**config.mk**
```make
export PLATFORM = ihp-sg13g2
export DESIGN_NAME = mem_port_ctrl
export DESIGN_NICKNAME = d
export VERILOG_FILES = /design/src/rtl/cpu_pkg.sv /design/src/rtl/mem_port_ctrl.sv
export SDC_FILE = /design/constraint.sdc
export NUM_CORES = 1
export LEC_CHECK = 0
export ABC_CLOCK_PERIOD_IN_PS = 2100
export BUFFER_PORTS_ARGS = -buffer_cell sg13g2_buf_2
export CAP_MARGIN = 40
export CORE_ASPECT_RATIO = 1.75
export CORE_MARGIN = 20
export CORE_UTILIZATION = 55
export CTS_BUF_LIST = sg13g2_buf_2 sg13g2_buf_4 sg13g2_buf_8
export CTS_CLUSTER_DIAMETER = 200
export DETAILED_ROUTE_END_ITERATION = 10
export PLACE_DENSITY = 0.85
export SKIP_CTS_REPAIR_TIMING = 1
export SYNTH_ARGS = -nofsm -noshare
export SYNTH_HDL_FRONTEND = slang
export SYNTH_SLANG_ARGS = --single-unit
```
**constraint.sdc**
```tcl
create_clock -name clk -period 2.1 [get_ports clk]
set_input_delay 0.315 -clock clk [delete_from_list [all_inputs] [get_ports clk]]
set_output_delay 0.315 -clock clk [all_outputs]
set_load 0.01 [all_outputs]
```
**src/rtl/cpu_pkg.sv**
```systemverilog
// Shared CPU definitions: memory geometry, reset fetch address, the halt
// encoding and the memory-port controller state encoding.
`timescale 1ns/1ps
package cpu_pkg;

  localparam int          BITS_DATA = 32;
  localparam int          BITS_ADDR = 16;
  localparam logic [15:0] RESET_PC  = 16'h0000;
  localparam logic [31:0] HALT_WORD = 32'hFFFF_FFFF;

  typedef enum logic [1:0] {
    FETCH = 2'd0,
    HOLD  = 2'd1,
    LS    = 2'd2,
    HALT  = 2'd3
  } state_t;

endpackage

```
**src/rtl/mem_port_ctrl.sv**
```systemverilog
// Memory port controller: the single owner of the unified memory port.
// Fetches instructions and hands them to decode over a valid/ready
// handshake, services one load/store at a time between fetches, and stops
// fetching for good when the HALT word is read.
//
// Ports:
//   clk, rst_n       clock (posedge), asynchronous active-low reset
//   mem_addr/wdata/write, mem_rdata
//                    memory side; outputs depend on registered state only
//   instr, instr_pc, instr_valid, instr_ready
//                    fetched instruction towards decode
//   branch_en, branch_target
//                    PC redirect, taken only on the instr handshake cycle
//   ls_req, ls_we, ls_addr, ls_wdata, ls_ack, ls_rdata
//                    load/store request from execute, one-cycle ack
//   halted           sticky halt indication
`timescale 1ns/1ps
module mem_port_ctrl #(
  parameter int                   BITS_DATA = cpu_pkg::BITS_DATA,
  parameter int                   BITS_ADDR = cpu_pkg::BITS_ADDR,
  parameter logic [BITS_ADDR-1:0] RESET_PC  = BITS_ADDR'(cpu_pkg::RESET_PC),
  parameter logic [BITS_DATA-1:0] HALT_WORD = BITS_DATA'(cpu_pkg::HALT_WORD)
) (
  input  logic                 clk,
  input  logic                 rst_n,
  output logic [BITS_ADDR-1:0] mem_addr,
  output logic [BITS_DATA-1:0] mem_wdata,
  output logic                 mem_write,
  input  logic [BITS_DATA-1:0] mem_rdata,
  output logic [BITS_DATA-1:0] instr,
  output logic [BITS_ADDR-1:0] instr_pc,
  output logic                 instr_valid,
  input  logic                 instr_ready,
  input  logic                 branch_en,
  input  logic [BITS_ADDR-1:0] branch_target,
  input  logic                 ls_req,
  input  logic                 ls_we,
  input  logic [BITS_ADDR-1:0] ls_addr,
  input  logic [BITS_DATA-1:0] ls_wdata,
  output logic                 ls_ack,
  output logic [BITS_DATA-1:0] ls_rdata,
  output logic                 halted
);

  cpu_pkg::state_t        state_q, state_d;
  logic [BITS_ADDR-1:0]   pc_q, pc_d;
  logic [BITS_DATA-1:0]   instr_q, instr_d;
  logic [BITS_ADDR-1:0]   instr_pc_q, instr_pc_d;
  logic                   instr_valid_q, instr_valid_d;
  logic                   ls_ack_q, ls_ack_d;
  logic [BITS_DATA-1:0]   ls_rdata_q, ls_rdata_d;
  logic                   halted_q, halted_d;
  logic                   pending_q, pending_d;
  logic                   ls_we_q, ls_we_d;
  logic [BITS_ADDR-1:0]   ls_addr_q, ls_addr_d;
  logic [BITS_DATA-1:0]   ls_wdata_q, ls_wdata_d;
  logic                   capture;

  // A new request is latched only while fetching/holding, and never in the
  // ack cycle, because execute still holds ls_req high for that one cycle.
  assign capture = ls_req && !pending_q && !ls_ack_q &&
                   ((state_q == cpu_pkg::FETCH) || (state_q == cpu_pkg::HOLD));

  always_comb begin
    state_d       = state_q;
    pc_d          = pc_q;
    instr_d       = instr_q;
    instr_pc_d    = instr_pc_q;
    instr_valid_d = instr_valid_q;
    ls_ack_d      = 1'b0;
    ls_rdata_d    = ls_rdata_q;
    halted_d      = halted_q;
    pending_d     = pending_q;
    ls_we_d       = ls_we_q;
    ls_addr_d     = ls_addr_q;
    ls_wdata_d    = ls_wdata_q;

    if (capture) begin
      pending_d  = 1'b1;
      ls_we_d    = ls_we;
      ls_addr_d  = ls_addr;
      ls_wdata_d = ls_wdata;
    end

    case (state_q)
      cpu_pkg::FETCH: begin
        if (mem_rdata == HALT_WORD) begin
          // Halting drops any request, including one captured this cycle.
          state_d   = cpu_pkg::HALT;
          halted_d  = 1'b1;
          pending_d = 1'b0;
        end else begin
          instr_d       = mem_rdata;
          instr_pc_d    = pc_q;
          instr_valid_d = 1'b1;
          pc_d          = pc_q + 1'b1;
          state_d       = cpu_pkg::HOLD;
        end
      end
      cpu_pkg::HOLD: begin
        if (instr_valid_q && instr_ready) begin
          instr_valid_d = 1'b0;
          if (branch_en) pc_d = branch_target;
          state_d = pending_q ? cpu_pkg::LS : cpu_pkg::FETCH;
        end
      end
      cpu_pkg::LS: begin
        if (!ls_we_q) ls_rdata_d = mem_rdata;
        ls_ack_d  = 1'b1;
        pending_d = 1'b0;
        state_d   = cpu_pkg::FETCH;
      end
      default: ;
    endcase
  end

  always_ff @(posedge clk or negedge rst_n) begin
    if (!rst_n) begin
      state_q       <= cpu_pkg::FETCH;
      pc_q          <= RESET_PC;
      instr_q       <= '0;
      instr_pc_q    <= '0;
      instr_valid_q <= 1'b0;
      ls_ack_q      <= 1'b0;
      ls_rdata_q    <= '0;
      halted_q      <= 1'b0;
      pending_q     <= 1'b0;
      ls_we_q       <= 1'b0;
      ls_addr_q     <= '0;
      ls_wdata_q    <= '0;
    end else begin
      state_q       <= state_d;
      pc_q          <= pc_d;
      instr_q       <= instr_d;
      instr_pc_q    <= instr_pc_d;
      instr_valid_q <= instr_valid_d;
      ls_ack_q      <= ls_ack_d;
      ls_rdata_q    <= ls_rdata_d;
      halted_q      <= halted_d;
      pending_q     <= pending_d;
      ls_we_q       <= ls_we_d;
      ls_addr_q     <= ls_addr_d;
      ls_wdata_q    <= ls_wdata_d;
    end
  end

  // Memory side is decoded from state only, so it is steady across the
  // negedge write point. Async reset clears state_q, which drops mem_write
  // at once. While holding, the address stays on the instruction just read.
  always_comb begin
    case (state_q)
      cpu_pkg::LS:   mem_addr = ls_addr_q;
      cpu_pkg::HOLD: mem_addr = instr_pc_q;
      default:       mem_addr = pc_q;
    endcase
  end

  assign mem_write   = (state_q == cpu_pkg::LS) && ls_we_q;
  assign mem_wdata   = ls_wdata_q;
  assign instr       = instr_q;
  assign instr_pc    = instr_pc_q;
  assign instr_valid = instr_valid_q;
  assign ls_ack      = ls_ack_q;
  assign ls_rdata    = ls_rdata_q;
  assign halted      = halted_q;

endmodule

```
==> impl_results.md, run 1 <==
* CTS tree: done
* Reg2Reg Depth at 5
* Synth Register Bits at 151
* Clock Skew at 8.84 ps
* Core Area at 21800 um^2
* # rows at 51
* Clock buffer count from CTS at 49
* Post-Syn Area at 12500 um^2
* Final setup viols at 0
* R2r setup slk at 430 ps
* GPL Wtd Cong at 0.643
* CTS sink cnt at 151
* Slew headroom at 0.765
* Synthesized Nets at 671
* Non-Filler Instances at 890
* Metal4 WL post-DR at 637 um
* Placed standard-cell area at 14600 um^2
* Via count at 5493
* Pwr dens at 825 nW/um^2
* Failing checks: fanout limit
* Num ports at 234
* Kind of end point of the critical path: output port
* Hold Path Class: primary input to flip-flop
* Seq/Total Area, Yosys at 0.594
* H-tree Lvls at 5
* Final WS setup at 323 ps
* Port Buffer Count at 233
* Initial antenna violation count at 0
* Crit path time final at 1780 ps
* RSZ-0062 raised after global routing: no
* Kind of critical path: flip-flop to output port
* ANT cells at 0
* Root buffer cell: buf_8
* Global-route usage over all layers at 0.106
* Total grt overflow at 0
* Leading area contributor after synthesis: dfrbpq_1
* Final #Nets at 985
* Total of warnings raised by yosys at 1
* Drt drc at 0
* Die span in y at 239 um
* Most frequent cells in the layout: 243 x buf_2, 151 x dfrbpq_1, 126 x mux2_1
* Synth cell types at 33
* Share of layout cells above drive strength 1 at 0.343
* Worst Path Max Fanout at 8
* Drt pass-1 iters at 4
* DP HPWL at 23.0 mm
* Cell count after synthesis at 569
* Area delta synth->final at 26.9%
* Startpoint Class: flip-flop
* Most common cell after layout, fill and taps aside: buf_2
* R2r endpoint: mem_wdata[26]$_DFFE_PN0P_
* Pre-CTS setup slack at 320 ps
* Worst IR Drop VDD at 15.3 mV
* Routed length per placed instance at 32.7 um
* Vias in the first global route at 5866
* Clock Latency Late Sink at 300 ps
* Final Cycle Share at 0.846
* Starting Density at 0.570
* # Taps at 0
* Antenna violation net count after detailed routing at 0
* Clock buffer depth at 3
* Routed vias/inst at 6.17
* Starting DRT DRC Count at 347
* Ranking of synthesized cells by area: dfrbpq_1 59%, mux2_1 18%, o21ai_1 3.7%
* Die ar. at 36800 um^2
* Global-route wire length before repair at 44.0 mm
* Routed length on Metal3 at 14.1 mm
* Post-route cell area at 15800 um^2
* CP endpoint: mem_addr[9]
* Setup total negative slack at 0 ps
* Status: finished, violations left
* Critical path arrival at 1460 ps
* Worst Hold Launch: ls_addr[15]
* # Max-Cap Violations at 0
* Max-fanout violation count at 1
* Syn_area_per_cell at 21.9 um^2
* Pin count of the biggest net entering global routing at 17
* Final hold vios at 0
* Top cell type's share of synthesized area at 0.594
* Wl on Metal2 at 14.5 mm
* Critical Path RT at 1780 ps
* Worst slew pin tran at 589 ps
* Tot Pwr at 13.0 mW
* Critical Path Start: state_q[0]$_DFFE_PN0P_
* Final WL at 29.1 mm
* Die X-Extent at 154 um
* Worst flop-to-flop path startpoint: pending_q$_DFF_PN0_
* Max-slew violations at 0
* P_leak at 517 nW
* DP Cell Count at 832
* Clock slew at reported path FFs at 30 ps
* Peak Freq at 563 MHz
==> state kept, by name, indices dropped and copies added, names as in the netlist <==
signal and flops:
instr 32, ls_rdata 32, pc_q 16, state_q 2, pending_q 1, mem_wdata 32
instr_pc 16, instr_valid 1, halted 1, ls_ack 1, ls_we_q 1, ls_addr_q 16
==> cells in the mapped netlist <==
master,number
buf_4,2
nand4_1,12
inv_1,19
nor2_1,34
a22oi_1,18
nor4_1,1
nand2_2,1
nor3_1,3
and4_2,1
a21oi_1,20
inv_2,1
o21ai_1,51
nor2b_1,2
nand3_1,7
buf_8,11
nor2_2,3
and3_1,2
and2_1,9
dfrbpq_1,151
buf_1,16
nor2b_2,1
nand2_1,37
buf_2,13
nand2b_1,7
nand3b_1,1
a21oi_2,1
or2_1,2
a221oi_1,5
a21o_1,7
mux2_1,126
nor4_2,2
and2_2,1
and4_1,2
==> cell families after synthesis <==
kind of cell	synth area share
DFF	0.594
and+or+nand+nor	0.0902
AOI/OAI and AO/OA	0.0815
muxes	0.184
buffers and inverters	0.0508
==> cell type report <==
type                       count  area, um^2
inverter                      20         111
fill                         877        6030
sequential                   151        7400
clock buffer                  49        1160
timing repair buffer         305        2670
clock inverter                 9        49.0
multi-input combinational    356        4430
==> layer usage <==
| metal | track usage | part of all wire |
|---|---|---|
| Metal4 | 0.000245 | 0.022 |
| Metal5 | 0 | 0 |
| Metal3 | 0.176 | 0.48 |
| Metal2 | 0.257 | 0.50 |
==> report_power, final <==
part / internal (mW) / switching [mW]
Sequential: 5.82 / 0.613
Combinational: 2.01 / 1.97
Clock: 1.72 / 0.903
Total: 9.55 / 3.49
==> critical path: stages, from the launching register on <==
cell and delay, ps:
dfrbpq_1 280, buf_1 180, buf_1 190, buf_1 190
nand2_1 70, o21ai_1 50, nor2_1 50, a21oi_1 70
buf_2 100
==> metrics by stage <==
| step | utilization | hold WS, ps |
|---|---|---|
| 3_5_place_dp | 0.669 | 291 |
| 6_report | 0.724 | 207 |
| 5_1_grt | 0.724 | 185 |
| 4_1_cts | 0.724 | 192 |
| 3_3_place_gp | 0.668 | 283 |
| 2_1_floorplan | - | 284 |
==> how the worst min path moves through the flow <==
stage / to / cells after the start
finish: ls_addr_q[15]$_DFFE_PN0P_ / 2
global route: ls_addr_q[7]$_DFFE_PN0P_ / 2
CTS: pc_q[2]$_DFFE_PN0P_ / 3
detailed placement: halted$_DFFE_PN0P_ / 2
global placement: instr_pc[2]$_DFFE_PN0P_ / 2
floorplan: halted$_DFFE_PN0P_ / 2
(Power assumes the default switching activity.)
==> run 2: changes to the inputs <==
--- a/config.mk
+++ b/config.mk
@@ -5,16 +5,16 @@
 export SDC_FILE = /design/constraint.sdc
 export NUM_CORES = 1
 export LEC_CHECK = 0
-export ABC_CLOCK_PERIOD_IN_PS = 2100
+export ABC_CLOCK_PERIOD_IN_PS = 1540
 export BUFFER_PORTS_ARGS = -buffer_cell sg13g2_buf_2
 export CAP_MARGIN = 40
 export CORE_ASPECT_RATIO = 1.75
 export CORE_MARGIN = 20
-export CORE_UTILIZATION = 55
+export CORE_UTILIZATION = 48
 export CTS_BUF_LIST = sg13g2_buf_2 sg13g2_buf_4 sg13g2_buf_8
 export CTS_CLUSTER_DIAMETER = 200
 export DETAILED_ROUTE_END_ITERATION = 10
-export PLACE_DENSITY = 0.85
+export PLACE_DENSITY = 0.79
 export SKIP_CTS_REPAIR_TIMING = 1
 export SYNTH_ARGS = -nofsm -noshare
 export SYNTH_HDL_FRONTEND = slang
==> constraint.sdc (replaced) <==
create_clock -name clk -period 1.54 [get_ports clk]
set_input_delay 0.231 -clock clk [delete_from_list [all_inputs] [get_ports clk]]
set_output_delay 0.231 -clock clk [all_outputs]
set_load 0.01 [all_outputs]
==> run 2 against run 1 <==
The flow still finishes with violations (fanout limit). Sequential share of layout area decreased by 0.89 points. Worst hold slack got worse by 86 ps. Final area increased by 2.0%. Critical path type unchanged. Highest routed layer is now Metal5. Utilization decreased by 8.5 points. Combinational power increased by 41%. Via count about the same.
==> impl_results.md, run 2 (synthesis gave the netlist of run 1 again) <==
* Starting Density at 0.493 (-0.0770)
* ANT cells at 0 (unchanged)
* Clock Skew at 7.01 ps (-1.82 ps)
* Reg2Reg Depth at 6 (+1)
* GPL Wtd Cong at 0.616 (-4.2%)
* Initial antenna violation count at 0 (unchanged)
* Clock buffer depth at 3 (unchanged)
* DP Cell Count at 842 (+1.2%)
* Failing checks: fanout limit
* Clock slew at reported path FFs at 30 ps (about the same)
* Die X-Extent at 162 um (+5.2%)
* Num ports at 234 (unchanged)
* Slew headroom at 0.865 (+0.100)
* Final setup viols at 0 (unchanged)
* Drt pass-1 iters at 4 (unchanged)
* P_leak at 711 nW (+38%)
* # Max-Cap Violations at 0 (unchanged)
* WHS at 122 ps (-85.6 ps)
* Share of layout cells above drive strength 1 at 0.367 (+0.0240)
* Drt drc at 0 (unchanged)
* Routed length on Metal3 at 13.5 mm (-3.7%)
* Wl on Metal2 at 14.8 mm (+2.3%)
* RSZ-0062 raised after global routing: no
* Antenna violation net count after detailed routing at 0 (unchanged)
* Metal4 WL post-DR at 850 um (+33%)
* Tot Pwr at 18.0 mW (+38%)
* Final hold vios at 0 (unchanged)
* Pre-CTS setup slack at 12.6 ps (-308 ps)
* Vias in the first global route at 5850 (-0.27%)
* CTS sink cnt at 151 (unchanged)
* Via count at 5495 (+0.036%)
* Final WS setup at 111 ps (-212 ps)
* Clock Latency Late Sink at 300 ps (about the same)
* R2r setup slk at 220 ps (-210 ps)
* Core Area at 25200 um^2 (+16%)
* Max-fanout violation count at 1 (unchanged)
* Die ar. at 40900 um^2 (+11%)
* Peak Freq at 700 MHz
* Most frequent cells in the layout: 251 x buf_2, 149 x dfrbpq_1, 126 x mux2_1
* Max-slew violations at 0 (unchanged)
* CTS tree: done
* Worst flop-to-flop path startpoint: pc_q[3]$_DFFE_PN0P_
* Global-route wire length before repair at 43.8 mm (-0.62%)
* Hold depth at 3 (+1)
* Pin count of the biggest net entering global routing at 17 (unchanged)
* Routed length per placed instance at 32.4 um (-1.0%)
* Kind of critical path: flip-flop to output port
* Global-route usage over all layers at 0.0954 (-0.0110)
* Worst IR Drop VDD at 19.9 mV (+30%)
* # rows at 55 (+7.8%)
* Startpoint Class: flip-flop
* Port Buffer Count at 233 (unchanged)
* Worst slew pin tran at 338 ps (-251 ps)
* Critical Path RT at 1310 ps (-470 ps)
* Die span in y at 253 um (+5.9%)
* Setup total negative slack at 0 ps (unchanged)
* Worst Hold Launch: branch_target[2]
* Pwr dens at 1110 nW/um^2 (+35%)
* Kind of end point of the critical path: output port
* Final Cycle Share at 0.928
* H-tree Lvls at 5 (unchanged)
* Non-Filler Instances at 900 (+1.1%)
* Hold Path Class: primary input to flip-flop
* Area delta synth->final at 29.4%
* # Taps at 0 (unchanged)
* Final #Nets at 995 (+1.0%)
* Crit path time final at 1430 ps
* Status: finished, violations left
* Routed vias/inst at 6.11 (-1.1%)
* Critical path arrival at 1200 ps (-260 ps)
* Most common cell after layout, fill and taps aside: buf_2
* Total grt overflow at 0 (unchanged)
* Root buffer cell: buf_8
* Worst Path Max Fanout at 8 (unchanged)
* Final WL at 29.2 mm (about the same)
* Starting DRT DRC Count at 261 (-25%)
* R2r endpoint: pc_q[15]$_DFFE_PN0P_
* Clock buffer count from CTS at 49 (unchanged)
* Worst Hold Endpoint: pc_q[2]$_DFFE_PN0P_
* DP HPWL at 23.6 mm (+2.5%)
## run 2: cell count changes in the layout (fill, tap and decap cells not counted)
| cell | previous run | this run |
|---|---|---|
| nand2b_2 | 0 | 1 |
| buf_2 | 243 | 251 |
| buf_8 | 49 | 62 |
| dfrbpq_2 | 0 | 2 |
| dfrbpq_1 | 151 | 149 |
| buf_4 | 2 | 3 |
| nand2b_1 | 7 | 6 |
| buf_1 | 60 | 48 |
## run 2: per-layer routing
metal	track usage	vias up	share of wire
Metal1	-	2791	-
Metal2	0.239	2565	0.51
Metal5	0	-	0.00014
Metal4	0.00142	2	0.029
Metal3	0.151	137	0.46
## run 2: cell type report
cell class              count  area, um^2
repair buffers            315        2980
clock buffers              49        1160
fillers                  1169        9120
clock inverters             9        49.0
flip-flops and latches    151        7400
inverters                  20         111
multi-input cells         356        4430
## run 2: worst max-delay path by stage
stage / start / endpoint / cells after the start
3_3_place_gp: mem_rdata[18] / instr[6]$_DFFE_PN0P_ / 7
2_1_floorplan: mem_rdata[15] / instr_pc[14]$_DFFE_PN0P_ / 8
4_1_cts: state_q[1]$_DFFE_PN0P_ / mem_addr[8] / 6
3_5_place_dp: mem_rdata[27] / instr[3]$_DFFE_PN0P_ / 7
6_report: state_q[0]$_DFFE_PN0P_ / mem_addr[11] / 6
5_1_grt: state_q[0]$_DFFE_PN0P_ / mem_addr[10] / 6
## run 2: report_power, final
| group | total (mW) | internal (mW) | switching, mW |
|---|---|---|---|
| registers | 8.77 | 7.94 | 0.829 |
| clock network | 3.56 | 2.34 | 1.22 |
| logic | 5.62 | 2.95 | 2.66 |
| total | 18.0 | 13.2 | 4.71 |
## run 2: stage by stage
step           utilization  instance area, um^2
6_report             0.639                16100
2_1_floorplan            -                12500
5_1_grt              0.639                16100
3_5_place_dp         0.590                14900
4_1_cts              0.638                16100
3_3_place_gp         0.590                14900
## run 2: worst max-delay path: stages, from the launching register on
cell and delay (ps):
dfrbpq_2 230, buf_1 160, buf_1 180, nand2b_1 90, o21ai_1 50, a21oi_1 90, buf_2 100
==> run 3: changes to the inputs <==
==> constraint.sdc (replaced) <==
create_clock -name clk -period 1.54 [get_ports clk]
set_input_delay 0.231 -clock clk [delete_from_list [all_inputs] [get_ports clk]]
set_output_delay 0.231 -clock clk [all_outputs]
set_load 0.05 [all_outputs]
==> run 3 against run 2 <==
The run still ends with fanout limit unresolved. Die area unchanged. Sequential share of layout area fell by 0.20 points. Largest power group unchanged. Sequential power about the same. Critical path depth up 1. Maximum frequency shrank 0.70%.
==> impl_results.md, run 3 (synthesis gave the netlist of run 1 again) <==
* Crit-path leading delay family: buffers and inverters
* Critical path's slowest cell: dfrbpq_2
* Worst Path Max Fanout at 8 (unchanged)
* Most frequent cells in the layout: 246 x buf_2, 150 x dfrbpq_1, 126 x mux2_1
* Via count at 5515 (+0.36%)
* Core Area at 25200 um^2 (unchanged)
* Initial antenna violation count at 0 (unchanged)
* Starting Density at 0.493 (unchanged)
* Final setup viols at 0 (unchanged)
* Root buffer cell: buf_8
* Drt drc at 0 (unchanged)
* Final #Nets at 1002 (+0.70%)
* Clock Skew at 7.11 ps (+0.0917 ps)
* Max-fanout violation count at 1 (unchanged)
* Area delta synth->final at 30.0%
* Pre-CTS setup slack at -29.8 ps (-42.4 ps)
* Kind of end point of the critical path: output port
* WHS at 121 ps (-0.587 ps)
* Antenna violation net count after detailed routing at 0 (unchanged)
* Busiest grt layer: Metal2
* CTS sink cnt at 151 (unchanged)
* Die ar. at 40900 um^2 (unchanged)
* Critical Path RT at 1310 ps (about the same)
* DP HPWL at 23.5 mm (-0.30%)
* Startpoint Class: flip-flop
* Kind of critical path: flip-flop to output port
* Slowest stage delay, CP at 240 ps (about the same)
* ANT cells at 0 (unchanged)
* Num ports at 234 (unchanged)
* Global routing usage on Metal3 at 0.149 (-0.00162)
* RSZ-0062 raised after global routing: no
* CTS tree: done
* Worst slew pin tran at 284 ps (-54.7 ps)
* Worst IR Drop VDD at 24.4 mV (+23%)
* Pwr dens at 1280 nW/um^2 (+15%)
* Failing checks: fanout limit
* Global-route wire length before repair at 43.5 mm (-0.66%)
* Vias in the first global route at 5864 (+0.24%)
* P_leak at 700 nW (-1.5%)
* Final hold vios at 0 (unchanged)
* Routed length per placed instance at 32.2 um (-0.75%)
* Non-Filler Instances at 907 (+0.78%)
* Clock slew at reported path FFs at 30 ps (about the same)
* Clock buffer depth at 3 (unchanged)
* Final Cycle Share at 0.934 (+0.00651)
* Share of layout cells above drive strength 1 at 0.362 (-0.00503)
* Final WL at 29.2 mm (about the same)
* Crit path time final at 1440 ps (+10.0 ps)
* Global-route usage over all layers at 0.0944 (-0.00101)
* Drt pass-1 iters at 5 (+1)
* Die X-Extent at 162 um (unchanged)
* Critical path arrival at 1210 ps (about the same)
* Max-slew violations at 0 (unchanged)
* H-tree Lvls at 5 (unchanged)
* Metal4 Track Usage GR at 0.000655 (-0.000764)
* Clock Latency Late Sink at 300 ps (about the same)
* Port Buffer Count at 233 (unchanged)
* GRT Metal2 Usage at 0.237 (-0.00175)
* Worst-path cell chain: buf_8 > buf_2 > buf_1 > nand2_1 > o21ai_1 > a21oi_1 > buf_4
* GPL Wtd Cong at 0.612 (-0.62%)
* Peak Freq at 695 MHz (-0.70%)
* # Max-Cap Violations at 0 (unchanged)
* Hold Path Class: primary input to flip-flop
* Slew headroom at 0.887 (+0.0218)
* Total grt overflow at 0 (unchanged)
* # rows at 55 (unchanged)
* Die span in y at 253 um (unchanged)
* Status: finished, violations left
* Pin count of the biggest net entering global routing at 17 (unchanged)
* # Taps at 0 (unchanged)
* Routed vias/inst at 6.08 (-0.41%)
* DP Cell Count at 849 (+0.83%)
* CP bufs+invs at 4 (+1)
* Most common cell after layout, fill and taps aside: buf_2
* Clock buffer count from CTS at 49 (unchanged)
* Starting DRT DRC Count at 316 (+21%)
* Final WS setup at 101 ps (-10.0 ps)
## run 3: worst register-to-register path, delay by kind of cell, from the launching register on
kind	cells	stage delay, ps
simple gates	3	570
flops	1	230
compound gates	2	200
buf+inv	1	150
## run 3: per-stage QoR
step / area [um^2] / util / total power, mW / setup TNS, ps
5_1_grt: 16200 / 0.641 / 21.6 / 0
3_5_place_dp: 14900 / 0.590 / 17.0 / -170
4_1_cts: 16100 / 0.638 / 20.6 / -403
2_1_floorplan: 12500 / - / 14.5 / 0
3_3_place_gp: 14900 / 0.590 / 16.8 / 0
6_report: 16200 / 0.641 / 20.7 / 0
## run 3: path summary, 6_finish.rpt
kind / from / endpoint / slack [ps] / cells after the start
worst min-delay path: ls_addr[12] / ls_addr_q[12]$_DFFE_PN0P_ / 120 / 2
worst min register to register: halted$_DFFE_PN0P_ / halted$_DFFE_PN0P_ / 290 / 2
max in group asynchronous: rst_n / mem_wdata[21]$_DFFE_PN0P_ / 800 / 4
worst max-delay path: state_q[0]$_DFFE_PN0P_ / mem_addr[2] / 100 / 7
min in group asynchronous: rst_n / ls_rdata[2]$_DFFE_PN0P_ / 210 / 1
worst max register to register: pc_q[0]$_DFFE_PN0P_ / pc_q[13]$_DFFE_PN0P_ / 250 / 6
## run 3: metal layers
layer | vias up | share of wire | wire, um
Metal5 | - | 0.000069 | 2
Metal4 | 2 | 0.022 | 651
Metal3 | 119 | 0.46 | 13500
Metal2 | 2597 | 0.52 | 15100
Metal1 | 2797 | - | -
## run 3: power by group
| part | internal, mW | switching [mW] | total, mW |
|---|---|---|---|
| clock network | 2.34 | 1.22 | 3.56 |
| registers | 7.94 | 0.833 | 8.78 |
| logic | 3.10 | 5.26 | 8.36 |
| total | 13.4 | 7.31 | 20.7 |
## run 3: final cells by class
| class | count | area (um^2) |
|---|---|---|
| Timing Repair Buffer | 322 | 3040 |
| Clock inverter | 9 | 49.0 |
| Fill cell | 1202 | 9060 |
| Clock buffer | 49 | 1160 |
| Multi-Input combinational cell | 356 | 4440 |
| Sequential cell | 151 | 7400 |
| Inverter | 20 | 111 |
